`src/rtl/prog_loader.sv`:
```
// prog_loader: assembles a big-endian byte stream into 32-bit words, writes
// them to CPU memory from word address 0, and releases the CPU when done.
module prog_loader #(
   parameter int unsigned ADDR_W = 8
) (
   input  logic              Clk,
   input  logic              Reset,
   input  logic              Start,
   input  logic [7:0]        ByteIn,
   input  logic              ByteValid,
   output logic              ByteReady,
   output logic              MemWrEn,
   output logic [31:0]       MemWrAddr,
   output logic [31:0]       MemWrData,
   output logic              CpuRun,
   output logic              Loading,
   output logic [ADDR_W:0]   WordCount,
   output logic              Error
);

   localparam int unsigned CW    = ADDR_W + 1;
   localparam int unsigned DEPTH = 1 << ADDR_W;

   typedef enum logic [2:0] {
      S_IDLE,
      S_HEADER,
      S_LOAD,
      S_DONE,
      S_ERR
   } state_e;

   state_e          state_q, state_d;
   logic [1:0]      idx_q, idx_d;
   logic [31:0]     len_q, len_d;
   logic [23:0]     asm_q, asm_d;
   logic            byte_ready_q, byte_ready_d;
   logic            mem_wr_en_q, mem_wr_en_d;
   logic [31:0]     mem_wr_addr_q, mem_wr_addr_d;
   logic [31:0]     mem_wr_data_q, mem_wr_data_d;
   logic            cpu_run_q, cpu_run_d;
   logic            loading_q, loading_d;
   logic [CW-1:0]   word_count_q, word_count_d;
   logic            error_q, error_d;

   logic            accept;
   logic [31:0]     hdr_len;
   logic [31:0]     word;

   // A byte moves only when the loader advertised ready in this cycle
   assign accept = ByteValid && byte_ready_q;

   assign ByteReady = byte_ready_q;
   assign MemWrEn   = mem_wr_en_q;
   assign MemWrAddr = mem_wr_addr_q;
   assign MemWrData = mem_wr_data_q;
   assign CpuRun    = cpu_run_q;
   assign Loading   = loading_q;
   assign WordCount = word_count_q;
   assign Error     = error_q;

   // Next-state and next-output computation
   always_comb begin
      state_d       = state_q;
      idx_d         = idx_q;
      len_d         = len_q;
      asm_d         = asm_q;
      byte_ready_d  = byte_ready_q;
      mem_wr_en_d   = 1'b0;
      mem_wr_addr_d = mem_wr_addr_q;
      mem_wr_data_d = mem_wr_data_q;
      cpu_run_d     = cpu_run_q;
      loading_d     = loading_q;
      word_count_d  = word_count_q;
      error_d       = error_q;
      hdr_len       = {len_q[23:0], ByteIn};
      word          = {asm_q, ByteIn};

      unique case (state_q)
         S_IDLE: begin
            byte_ready_d = 1'b0;
            loading_d    = 1'b0;
         end

         S_HEADER: begin
            if (accept) begin
               len_d = hdr_len;
               idx_d = idx_q + 2'd1;
               if (idx_q == 2'd3) begin
                  if (hdr_len == 32'd0) begin
                     state_d      = S_DONE;
                     byte_ready_d = 1'b0;
                     loading_d    = 1'b0;
                     cpu_run_d    = 1'b1;
                  end else if (hdr_len > 32'(DEPTH)) begin
                     state_d      = S_ERR;
                     byte_ready_d = 1'b0;
                     loading_d    = 1'b0;
                     error_d      = 1'b1;
                  end else begin
                     state_d = S_LOAD;
                  end
               end
            end
         end

         S_LOAD: begin
            if (accept) begin
               asm_d = word[23:0];
               idx_d = idx_q + 2'd1;
               if (idx_q == 2'd3) begin
                  mem_wr_en_d   = 1'b1;
                  mem_wr_addr_d = 32'(word_count_q);
                  mem_wr_data_d = word;
                  word_count_d  = word_count_q + CW'(1);
                  // Last word: the write cycle is spent in DONE, outputs settle after
                  if (32'(word_count_q) + 32'd1 == len_q) begin
                     state_d = S_DONE;
                  end
               end
            end
         end

         S_DONE: begin
            byte_ready_d = 1'b0;
            loading_d    = 1'b0;
            cpu_run_d    = 1'b1;
         end

         S_ERR: begin
            byte_ready_d = 1'b0;
            loading_d    = 1'b0;
            cpu_run_d    = 1'b0;
            error_d      = 1'b1;
         end

         default: begin
            state_d = S_IDLE;
         end
      endcase

      // Start opens a new session from any idle-like state; ignored mid-load
      if (Start && (state_q inside {S_IDLE, S_DONE, S_ERR})) begin
         state_d      = S_HEADER;
         idx_d        = 2'd0;
         len_d        = 32'd0;
         word_count_d = '0;
         error_d      = 1'b0;
         cpu_run_d    = 1'b0;
         byte_ready_d = 1'b1;
         loading_d    = 1'b1;
      end
   end

   // State and output registers with synchronous reset
   always_ff @(posedge Clk) begin
      if (Reset) begin
         state_q       <= S_IDLE;
         idx_q         <= 2'd0;
         len_q         <= 32'd0;
         asm_q         <= 24'd0;
         byte_ready_q  <= 1'b0;
         mem_wr_en_q   <= 1'b0;
         mem_wr_addr_q <= 32'd0;
         mem_wr_data_q <= 32'd0;
         cpu_run_q     <= 1'b0;
         loading_q     <= 1'b0;
         word_count_q  <= '0;
         error_q       <= 1'b0;
      end else begin
         state_q       <= state_d;
         idx_q         <= idx_d;
         len_q         <= len_d;
         asm_q         <= asm_d;
         byte_ready_q  <= byte_ready_d;
         mem_wr_en_q   <= mem_wr_en_d;
         mem_wr_addr_q <= mem_wr_addr_d;
         mem_wr_data_q <= mem_wr_data_d;
         cpu_run_q     <= cpu_run_d;
         loading_q     <= loading_d;
         word_count_q  <= word_count_d;
         error_q       <= error_d;
      end
   end

endmodule

```
`config.mk`:
```
export PLATFORM = asap7
export DESIGN_NAME = prog_loader
export DESIGN_NICKNAME = d
export VERILOG_FILES = /design/src/rtl/prog_loader.sv
export SDC_FILE = /design/constraint.sdc
export NUM_CORES = 1
export LEC_CHECK = 0
export BUFFER_PORTS_ARGS = -buffer_cell BUFx2_ASAP7_75t_R
export CAP_MARGIN = 25
export CORE_ASPECT_RATIO = 1.75
export CORE_MARGIN = 1.2
export CORE_UTILIZATION = 45
export CORNER = TC
export CTS_BUF_LIST = BUFx4_ASAP7_75t_R
export DETAILED_ROUTE_END_ITERATION = 8
export PLACE_DENSITY = 0.67
export SYNTH_ARGS = -nofsm -noshare
export SYNTH_HDL_FRONTEND = slang
export SYNTH_SLANG_ARGS = --single-unit
```
`constraint.sdc`:
```
# times in ps, capacitances in fF
create_clock -name Clk -period 920 [get_ports Clk]
set_clock_uncertainty 5 [all_clocks]
set_input_delay 138 -clock Clk [delete_from_list [all_inputs] [get_ports Clk]]
set_output_delay 138 -clock Clk [all_outputs]
set_load 3 [all_outputs]
```
; Word level (Yosys, flattened, before mapping)
; Cells that the tools add are included.
[word_totals]
register_bits = 115
input_bits = 12
out_inout_bits = 78
wordCells = 86
[op_classes]
addsub = 3
magnitude_cmp = 1
eq_ne = 21
n_mux = 25
n_bitwise = 3
reduce_logical = 21
[op_table]
columns = op, count
row1 = 10-bit by 32-bit == test with 1-bit output, 1
row2 = 32-bit by 9-bit > comparator with 1-bit output (second input constant), 1
row3 = 32-bit zero test, 1
row4 = 3-bit two-way mux, 7
row5 = 2-bit inequality test (second input constant), 8
row6 = 3-bit inequality test (second input constant), 5
row7 = 1-bit two-way mux, 14
row8 = 6-bit AND reduction, 2
row9 = 9-bit by 1-bit adder with 10-bit output (second input constant), 1
row10 = 9-bit by 1-bit adder with 9-bit output (second input constant), 1
row11 = 3-bit one-hot mux with 3 select lines, 1
row12 = 3-bit nonzero test, 3
row13 = 4-bit AND reduction, 2
row14 = 3-bit by 2-bit == test with 1-bit output (second input constant), 2
row15 = 2-bit AND reduction, 3
row16 = 3-bit OR reduction, 2
row17 = 5-bit AND reduction, 1
row18 = 4-bit inequality test (second input constant), 1
row19 = 1-bit one-hot mux with 2 select lines, 2
row20 = 2-bit OR reduction, 2
row21 = 3-bit by 1-bit == test with 1-bit output (second input constant), 1
row22 = 3-bit == test (second input constant), 1
row23 = 3-bit zero test, 1
row24 = 1-bit NOT, 3
row25 = other kinds (7), 8

; Depth between registers and ports, before layout
; Gate-level depths: netlist of the first run.
[logic_depth]
depth_word = 7
mapped_depth = 8
ltp_nobuf = 6

; Worst setup path after synthesis of the first run
; No wires, ideal clock.
[synth_path]
path_kind = in2reg
start = input ByteValid
end = register word_count_q[7], in the netlist WordCount[7]
arrival_ps = 316.0
t_required_ps = 894.7
slack_ps = 578.7
cell_stages = 6
path_buffers = 1
path_cell_list = INVx1 -> OR5x1 -> BUFx2 -> OR4x1 -> XNOR2x2 -> AND3x1
[synth_between]
elab_chain_len = 2
[synth_rtl]
columns = item, line_no
row1 = start: declaration, 10  ; input logic ByteValid,
row2 = 1-bit logical AND, 50  ; assign accept = ByteValid && byte_ready_q;
row3 = 3-bit AND reduction (no source line), -
row4 = end signal: assignment, 180  ; word_count_q <= word_count_d;
row5 = end: declaration, 42  ; logic [CW-1:0] word_count_q, word_count_d;
; Every way passes these cells.
; A chain may end at the register's enable or synchronous reset.

; Worst setup path after layout of the first run
[layout_path]
start = register state_q[1]
end = register idx_q[1]
[layout_between]
elab_chain_len = 4
word_cells_on_any_way = 10
classes_between = 4 x eq/ne / 6 x reduce/logical
[layout_rtl]
columns = item, line_no
row1 = start: declaration, 32  ; state_e state_q, state_d;
row2 = start signal: assignment, 170  ; state_q <= state_d;
row3 = "3-bit by 2-bit == test with 1-bit output, or another cell as far along", 142  ; if (Start && (state_q inside {S_IDLE, S_DONE, S_ERR})) begin
row4 = 3-bit nonzero test, 142
row5 = 1-bit logical AND, 142
row6 = 2-bit OR reduction (no source line), -
row7 = end signal: assignment, 171  ; idx_q <= idx_d;
row8 = end: declaration, 33  ; logic [1:0] idx_q, idx_d;
; Several ways; a longest one is shown, not always the timed one.

==> impl_metrics.prom, run 1 <==
# TYPE chip_impl_metric gauge
chip_impl_metric{name="m3WireLength",unit="um"} 859
chip_impl_metric{name="grt_max_degree",unit=""} 70
chip_impl_metric{name="timing_worst_slew_pin_value",unit="ps"} 237
chip_impl_info{name="crit_type",value="flop to flop"} 1
chip_impl_metric{name="vias",unit=""} 5293
chip_impl_info{name="synth_ff_type",value="DFFHQNx1"} 1
chip_impl_metric{name="cts_repair_resize_count",unit=""} 0
chip_impl_metric{name="synth_area",unit="um^2"} 78.1
chip_impl_metric{name="cts.sink_count",unit=""} 115
chip_impl_metric{name="dpl-instance-area",unit="um^2"} 82.8
chip_impl_metric{name="setup_viol",unit=""} 0
chip_impl_metric{name="ant_nets",unit=""} 0
chip_impl_metric{name="detailedPlace.worstSlack",unit="ps"} 427
chip_impl_info{name="route.top_layer_used",value="M5"} 1
chip_impl_metric{name="cts_buffer_depth",unit=""} 2
chip_impl_metric{name="synth_seq_cells",unit=""} 115
chip_impl_metric{name="grt_first_pass_wirelength",unit="um"} 2440
chip_impl_metric{name="numPlacedInstances",unit=""} 770
chip_impl_metric{name="num_antenna_cells",unit=""} 0
chip_impl_metric{name="max_cap_viol_count",unit=""} 0
chip_impl_metric{name="nFillCells",unit=""} 903
chip_impl_metric{name="power.static_leakage",unit="nW"} 85.5
chip_impl_metric{name="synth.yosys.warnings",unit=""} 1
chip_impl_metric{name="dieArea",unit="um^2"} 245
chip_impl_info{name="unrepaired_setup_endpoints_after_global_routing",value="no"} 1
chip_impl_metric{name="core_region_area",unit="um^2"} 171
chip_impl_metric{name="slew_violations",unit=""} 0
chip_impl_metric{name="critPathRequiredTime",unit="ps"} 976
chip_impl_metric{name="drive_gt1_share",unit="%"} 37.8
chip_impl_metric{name="globalRoute.totalOverflow",unit=""} 0
chip_impl_metric{name="reg2reg_setup_slack",unit="ps"} 475
chip_impl_metric{name="total_power_divided_by_cell_area",unit="mW/mm^2"} 3840
chip_impl_metric{name="synth-async-reset-ratio",unit="%"} 0
chip_impl_metric{name="route.detailed.wl_per_inst",unit="um"} 1.93
chip_impl_metric{name="detailedRoute.firstIterationViolations",unit=""} 93
chip_impl_info{name="min-delay-path-class",value="flop to flop"} 1
chip_impl_metric{name="global_route.usage.total",unit="%"} 7.76
chip_impl_info{name="clk_root_buffer_cell",value="BUFx4"} 1
chip_impl_info{name="crit_path_start_kind",value="flop"} 1
chip_impl_metric{name="final.min_clock_period",unit="ps"} 445
chip_impl_metric{name="clk_transition_reported_paths",unit="ps"} 24
chip_impl_metric{name="place_congestion",unit=""} 0.540
chip_impl_metric{name="clk_latency",unit="ps"} 75
chip_impl_metric{name="slew_headroom",unit="%"} 26.0
chip_impl_metric{name="io_buffer_count",unit=""} 66
chip_impl_metric{name="fin_tns_setup",unit="ps"} 0
chip_impl_metric{name="detailedPlacementHpwl",unit="um"} 1120
chip_impl_metric{name="ys_seq_area_share",unit="%"} 42.9
chip_impl_metric{name="final.period_utilization",unit="%"} 48.4
chip_impl_metric{name="numCtsBuffers",unit=""} 17
chip_impl_info{name="cts_tree",value="done"} 1
chip_impl_info{name="outcome",value="completed"} 1
chip_impl_metric{name="detail_route.wirelength.m2",unit="um"} 515
chip_impl_metric{name="dieHeight",unit="um"} 19.8
chip_impl_info{name="timing.critical_path.to_type",value="flop"} 1
chip_impl_metric{name="crit_fanout",unit=""} 30
chip_impl_metric{name="via_count_of_the_first_global_routing_pass",unit=""} 5048
chip_impl_metric{name="syn_avg_cell_area",unit="um^2"} 0.126
chip_impl_metric{name="floorplan.die.width",unit="um"} 12.4
chip_impl_metric{name="layout.nets",unit=""} 673
chip_impl_metric{name="timing.final.hold_violations",unit=""} 0
chip_impl_metric{name="detail_route.drc_violations",unit=""} 0
chip_impl_metric{name="routed_wirelength",unit="um"} 1550
chip_impl_metric{name="post_layout_nonfiller_instances",unit=""} 802
chip_impl_metric{name="cp_data_arrival_time",unit="ps"} 501
chip_impl_metric{name="areaGrowthSynthToFinish",unit="%"} 9.85
chip_impl_metric{name="finalInstanceArea",unit="um^2"} 85.8
chip_impl_metric{name="drt-pass1-iter-count",unit=""} 4
chip_impl_metric{name="upper_clock_frequency_limit",unit="MHz"} 2250
chip_impl_metric{name="cts_post_setup_buffers_inserted",unit=""} 0
chip_impl_metric{name="cts_hold_buf",unit=""} 0
chip_impl_metric{name="multi_input_comb_area",unit="um^2"} 34.9
chip_impl_metric{name="worst_case_vdd_ir_drop",unit="V"} 0.00120
chip_impl_metric{name="regArea",unit="um^2"} 33.5
chip_impl_metric{name="wl_m4",unit="um"} 116
chip_impl_metric{name="timing.final.ws_setup",unit="ps"} 475
chip_impl_metric{name="syn_inst",unit=""} 619
chip_impl_info{name="most_common_cell_after_layout_fill_and_taps_aside",value="DFFHQNx1"} 1
chip_impl_metric{name="rows",unit=""} 64
chip_impl_metric{name="pin_count",unit=""} 90
chip_impl_metric{name="routed_via_density",unit=""} 6.60
chip_impl_info{name="final_cell_mix",value="115 x DFFHQNx1, 102 x INVx1, 100 x OA211x2"} 1
chip_impl_metric{name="clock_tree.htree_level_count",unit=""} 4
chip_impl_metric{name="synth.lib_cells_used.distinct",unit=""} 28
chip_impl_metric{name="initial_utilization",unit="%"} 45.8
==> critical path: stages (launching register included) <==
cell	delay, ps
DFFHQNx1	91
NOR2x1	108
NAND2x1	142
AO21x1	37
XOR2x2	24
AND2x2	19
==> cell type report <==
cell class / instances / area share, %
inverter: 102 / 5.20
tie: 23 / 1.17
clock inverter: 15 / 1.56
multi-input combinational: 333 / 40.7
clock buffer: 17 / 2.02
sequential: 115 / 39.1
tap: 128 / 4.35
timing repair buffer: 69 / 5.91
==> power breakdown <==
group / internal, W / switching [W]
Combinational: 0.0000257 / 0.0000354
Clock: 0.0000410 / 0.0000654
Sequential: 0.000156 / 0.00000584
Total: 0.000222 / 0.000107
==> routing by layer <==
metal,vias up,global-route usage [%]
M5,0,2.50
M7,-,0
M2,2878,14.6
M3,258,17.9
M4,64,2.22
M6,0,0
M1,2093,-
==> path summary, 6_finish.rpt <==
path                                              start                    end  cells after the start
worst max register to register  state_q[1]$_SDFFE_PP0P_  idx_q[1]$_SDFFE_PP0P_                      5
worst min-delay path                 Error$_SDFFE_PP0P_     Error$_SDFFE_PP0P_                      2
worst max-delay path            state_q[1]$_SDFFE_PP0P_  idx_q[1]$_SDFFE_PP0P_                      5
worst min register to register       Error$_SDFFE_PP0P_     Error$_SDFFE_PP0P_                      2
==> synthesized netlist by cell type, types with 4 or more instances <==
| library cell | number | share of area [%] |
|---|---|---|
| XNOR2x2 | 18 | 3.7 |
| AND3x1 | 15 | 1.7 |
| NOR3x1 | 4 | 0.82 |
| AND4x1 | 13 | 1.7 |
| OA211x2 | 100 | 15 |
| OR2x2 | 14 | 1.6 |
| OR4x1 | 9 | 1.2 |
| OAI21x1 | 5 | 0.75 |
| AND2x2 | 13 | 1.5 |
| OR3x1 | 10 | 1.1 |
| OA21x2 | 5 | 0.65 |
| INVx1 | 102 | 5.7 |
| NAND2x1 | 77 | 8.6 |
| BUFx2 | 63 | 5.9 |
| NOR2x1 | 5 | 0.56 |
| DFFHQNx1 | 115 | 43 |
| AO21x1 | 32 | 3.6 |
==> flip-flops by register name (all words and copies together), names as in the netlist <==
register   count
MemWrData     32
MemWrEn        1
Loading        1
idx_q          2
Error          1
CpuRun         1
MemWrAddr      9
asm_q         24
len_q         32
state_q        3
WordCount      9
==> through the flow <==
stage	util [%]	power [W]	hold WS, ps
detailed placement	48.5	0.000229	62.5
floorplan	-	0.000226	60.9
CTS	50.3	0.000330	62.8
global placement	48.5	0.000229	63.1
finish	50.3	0.000329	62.9
global route	50.3	0.000338	66.9
==> cell families after synthesis <==
kind of cell,count (synthesis),synth area share [%]
buffers and inverters,170,12.3
DFF,115,42.9
and+or+nand+nor,166,19.6
AOI/OAI and AO/OA,145,20.5
other,1,0.0560
xor gates and xnor gates,22,4.53
Note: power is estimated with default switching activity, not from simulation.
==> inputs of run 2 (changes only) <==
ABC_AREA = 1   (was unset)
clock period = 420 ps   (was 920 ps; I/O delays follow)
==> run 2 against run 1 <==
Setup slack got worse by 400 ps. Combinational power is 83% higher. Largest power group unchanged. Wire length decreased by 0.52%. Sequential power rose by 110%. Sequential share of layout area fell by 1.9 points. Critical path depth grew 2. Count of clock-buffer cells in the layout grew 2. Via count up 0.77%. Synthesized cell count grew 9.2%. Synthesized area is 4.6% higher. Highest routed layer unchanged.
==> impl_metrics.prom, run 2 <==
# TYPE chip_impl_metric gauge
chip_impl_metric{name="p_seq_share",unit="%"} 51.4
chip_impl_metric{name="wl_m4",unit="um"} 87
chip_impl_info{name="unrepaired_setup_endpoints_after_global_routing",value="no"} 1
chip_impl_metric{name="slew_violations",unit=""} 0
chip_impl_metric{name="timing.final.hold_violations",unit=""} 0
chip_impl_metric{name="final.period_utilization",unit="%"} 82.0
chip_impl_metric{name="post_synth_fa_ha_maj_area_fraction",unit="%"} 0
chip_impl_metric{name="setup_viol",unit=""} 0
chip_impl_metric{name="timing_worst_slew_pin_value",unit="ps"} 176
chip_impl_metric{name="routed_wirelength",unit="um"} 1540
chip_impl_metric{name="syn_inst",unit=""} 676
chip_impl_metric{name="yosys.area_share.xor_xnor",unit="%"} 1.77
chip_impl_info{name="synth_top_cell_by_area",value="DFFHQNx1"} 1
chip_impl_metric{name="cts_hold_buf",unit=""} 1
chip_impl_metric{name="rows",unit=""} 65
chip_impl_metric{name="vias",unit=""} 5334
chip_impl_metric{name="via_count_of_the_first_global_routing_pass",unit=""} 5360
chip_impl_metric{name="synth_top_cell_area_share",unit="%"} 41.0
chip_impl_metric{name="num_antenna_cells",unit=""} 0
chip_impl_metric{name="m3WireLength",unit="um"} 851
chip_impl_metric{name="total_power",unit="W"} 0.000672
chip_impl_metric{name="total_power_divided_by_cell_area",unit="mW/mm^2"} 7450
chip_impl_metric{name="place_congestion",unit=""} 0.566
chip_impl_metric{name="switching_power",unit="W"} 0.000203
chip_impl_metric{name="hold_path_depth",unit=""} 2
chip_impl_metric{name="power.internal",unit="W"} 0.000469
chip_impl_metric{name="synth_compound_area_share",unit="%"} 24.6
chip_impl_metric{name="routed_via_density",unit=""} 6.10
chip_impl_metric{name="cts_buffer_depth",unit=""} 2
chip_impl_metric{name="numCtsBuffers",unit=""} 17
chip_impl_metric{name="floorplan.die.width",unit="um"} 12.6
chip_impl_metric{name="core_region_area",unit="um^2"} 177
chip_impl_metric{name="initial_utilization",unit="%"} 46.1
chip_impl_metric{name="synth_seq_cells",unit=""} 115
chip_impl_info{name="final_cell_mix",value="115 x DFFHQNx1, 113 x INVx1, 110 x OA21x2"} 1
chip_impl_info{name="clk_root_buffer_cell",value="BUFx4"} 1
chip_impl_metric{name="crit_fanout",unit=""} 44
chip_impl_metric{name="post_layout_nonfiller_instances",unit=""} 874
chip_impl_metric{name="worst_case_vdd_ir_drop",unit="V"} 0.00257
chip_impl_metric{name="post_synth_and_or_nand_nor_area_fraction",unit="%"} 20.3
chip_impl_metric{name="io_buffer_count",unit=""} 66
chip_impl_metric{name="power.static_leakage",unit="nW"} 93.2
chip_impl_metric{name="synth.lib_cells_used.distinct",unit=""} 33
chip_impl_metric{name="grt_max_degree",unit=""} 65
chip_impl_metric{name="nFillCells",unit=""} 1007
chip_impl_metric{name="global_route.usage.total",unit="%"} 7.51
chip_impl_metric{name="cp_data_arrival_time",unit="ps"} 395
chip_impl_metric{name="p_clk_share",unit="%"} 31.9
chip_impl_metric{name="synth.yosys.warnings",unit=""} 1
chip_impl_info{name="main_combinational_cell_family_by_area_after_synthesis",value="compound AO/OA/AOI/OAI gates"} 1
chip_impl_metric{name="synth-async-reset-ratio",unit="%"} 0
chip_impl_info{name="most_common_cell_after_layout_fill_and_taps_aside",value="DFFHQNx1"} 1
chip_impl_metric{name="areaGrowthSynthToFinish",unit="%"} 10.3
chip_impl_metric{name="max_cap_viol_count",unit=""} 0
chip_impl_info{name="route.top_layer_used",value="M5"} 1
chip_impl_metric{name="fin_tns_setup",unit="ps"} 0
chip_impl_metric{name="multi_input_comb_area",unit="um^2"} 38.2
chip_impl_metric{name="detail_route.wirelength.m2",unit="um"} 534
chip_impl_info{name="synth_ff_type",value="DFFHQNx1"} 1
chip_impl_metric{name="drive_gt1_share",unit="%"} 37.9
chip_impl_metric{name="dieHeight",unit="um"} 20.2
chip_impl_metric{name="worstRegToRegCells",unit=""} 7
chip_impl_metric{name="ys_seq_area_share",unit="%"} 41.0
chip_impl_info{name="synth_commonest_cells",value="115 x DFFHQNx1, 115 x INVx1, 110 x OA21x2"} 1
chip_impl_info{name="crit_path_start_kind",value="flop"} 1
chip_impl_metric{name="pin_count",unit=""} 90
chip_impl_metric{name="route.detailed.wl_per_inst",unit="um"} 1.76
chip_impl_metric{name="final.min_clock_period",unit="ps"} 344
chip_impl_metric{name="globalRoute.totalOverflow",unit=""} 0
chip_impl_metric{name="detailedRoute.firstIterationViolations",unit=""} 83
chip_impl_metric{name="grt_first_pass_wirelength",unit="um"} 2510
chip_impl_metric{name="dieArea",unit="um^2"} 255
chip_impl_metric{name="cts_repair_resize_count",unit=""} 0
chip_impl_metric{name="critPathRequiredTime",unit="ps"} 471
chip_impl_metric{name="detailedPlacementHpwl",unit="um"} 1120
chip_impl_metric{name="upper_clock_frequency_limit",unit="MHz"} 2900
chip_impl_metric{name="drt-pass1-iter-count",unit=""} 4
chip_impl_metric{name="clk_transition_reported_paths",unit="ps"} 23
chip_impl_metric{name="layout.nets",unit=""} 743
chip_impl_metric{name="power.switching_fraction",unit="%"} 30.2
chip_impl_info{name="netlist_top_cells_area",value="DFFHQNx1 41%, OA21x2 14%, INVx1 6.2%"} 1
chip_impl_metric{name="detail_route.drc_violations",unit=""} 0
chip_impl_metric{name="ant_nets",unit=""} 0
chip_impl_info{name="cts_tree",value="done"} 1
chip_impl_metric{name="numPlacedInstances",unit=""} 841
chip_impl_metric{name="clk_latency",unit="ps"} 74
chip_impl_info{name="timing.critical_path.to_type",value="flop"} 1
chip_impl_metric{name="synth_area",unit="um^2"} 81.8
chip_impl_metric{name="share_comb_of_total_power",unit="%"} 16.7
chip_impl_metric{name="syn_avg_cell_area",unit="um^2"} 0.121
chip_impl_metric{name="cts.sink_count",unit=""} 115
chip_impl_metric{name="clock_tree.htree_level_count",unit=""} 4
chip_impl_metric{name="regArea",unit="um^2"} 33.5
chip_impl_metric{name="cts_post_setup_buffers_inserted",unit=""} 0
chip_impl_metric{name="slew_headroom",unit="%"} 45.1
chip_impl_info{name="outcome",value="completed"} 1
chip_impl_info{name="min-delay-path-class",value="input port to flop"} 1
chip_impl_info{name="crit_type",value="flop to flop"} 1
run 2: cell types whose count changed in the layout (fill, tap and decap cells not counted), sizes merged, moves of 13 or more:
| cell | previous run | this run |
|---|---|---|
| AO21 | 32 | 53 |
| AND2 | 13 | 39 |
| OA21 | 5 | 110 |
| OA211 | 100 | 3 |
| NOR2 | 5 | 57 |
| XNOR2 | 19 | 2 |
| OR2 | 14 | 1 |
| AOI21 | 1 | 17 |
| NAND2 | 77 | 34 |
| INV | 117 | 134 |
run 2: kinds of logic after synthesis:
family                    after synthesis
buffers and inverters                 179
AOI/OAI and AO/OA                     199
and+or+nand+nor                       173
xor gates and xnor gates                9
DFF                                   115
other                                   1
run 2: worst paths after layout:
path                           start                         to  slack, ps
min reg2reg   asm_q[23]$_SDFFE_PP0P_     asm_q[23]$_SDFFE_PP0P_         47
min                        ByteIn[0]  MemWrData[0]$_SDFFE_PP0P_         11
max          state_q[1]$_SDFFE_PP0P_        CpuRun$_SDFFE_PP0P_         76
max reg2reg  state_q[1]$_SDFFE_PP0P_        CpuRun$_SDFFE_PP0P_         76
run 2: cell type report:
class | instances | share of cell area [%]
clock buffers | 19 | 2.15
clock inverters | 13 | 0.937
inverters | 121 | 6.09
multi-input cells | 381 | 42.3
flip-flops and latches | 115 | 37.2
well taps | 130 | 4.20
tie cells | 23 | 1.12
repair buffers | 72 | 6.03
run 2: power groups by stage:
stage                     Clock (W)  Sequential, W  Combinational, W
after global placement            0       0.000359          0.000111
after floorplan                   0       0.000359          0.000104
after CTS                  0.000216       0.000346          0.000112
after detailed placement          0       0.000360          0.000112
final                      0.000214       0.000346          0.000112
after global routing       0.000227       0.000346          0.000119
run 2: worst max-delay path, stage by stage (launching register included):
cell and delay, ps:
DFFHQNx1 68, INVx1 20, AND3x1 25, AO21x1 33
NAND2x1 21, AND2x2 75, INVx1 53, AOI211x1 23
run 2: routing by layer:
metal / global-route usage, % / vias to the layer above
M4: 2.26 / 77
M7: 0 / -
M3: 17.3 / 218
M1: - / 2196
M6: 0 / 0
M5: 2.71 / 0
M2: 13.8 / 2843
run 2: metrics by stage:
step / hold WS [ps] / area [um^2] / setup slack, ps / utilization [%]
2_1_floorplan: 45.4 / 82.7 / 144 / -
3_3_place_gp: 46.7 / 87.4 / 85.0 / 49.3
3_5_place_dp: 47.2 / 87.4 / 74.7 / 49.3
4_1_cts: 8.21 / 90.2 / 70.6 / 50.9
5_1_grt: 5.45 / 90.2 / 51.2 / 50.9
6_report: 11.5 / 90.2 / 75.7 / 50.9
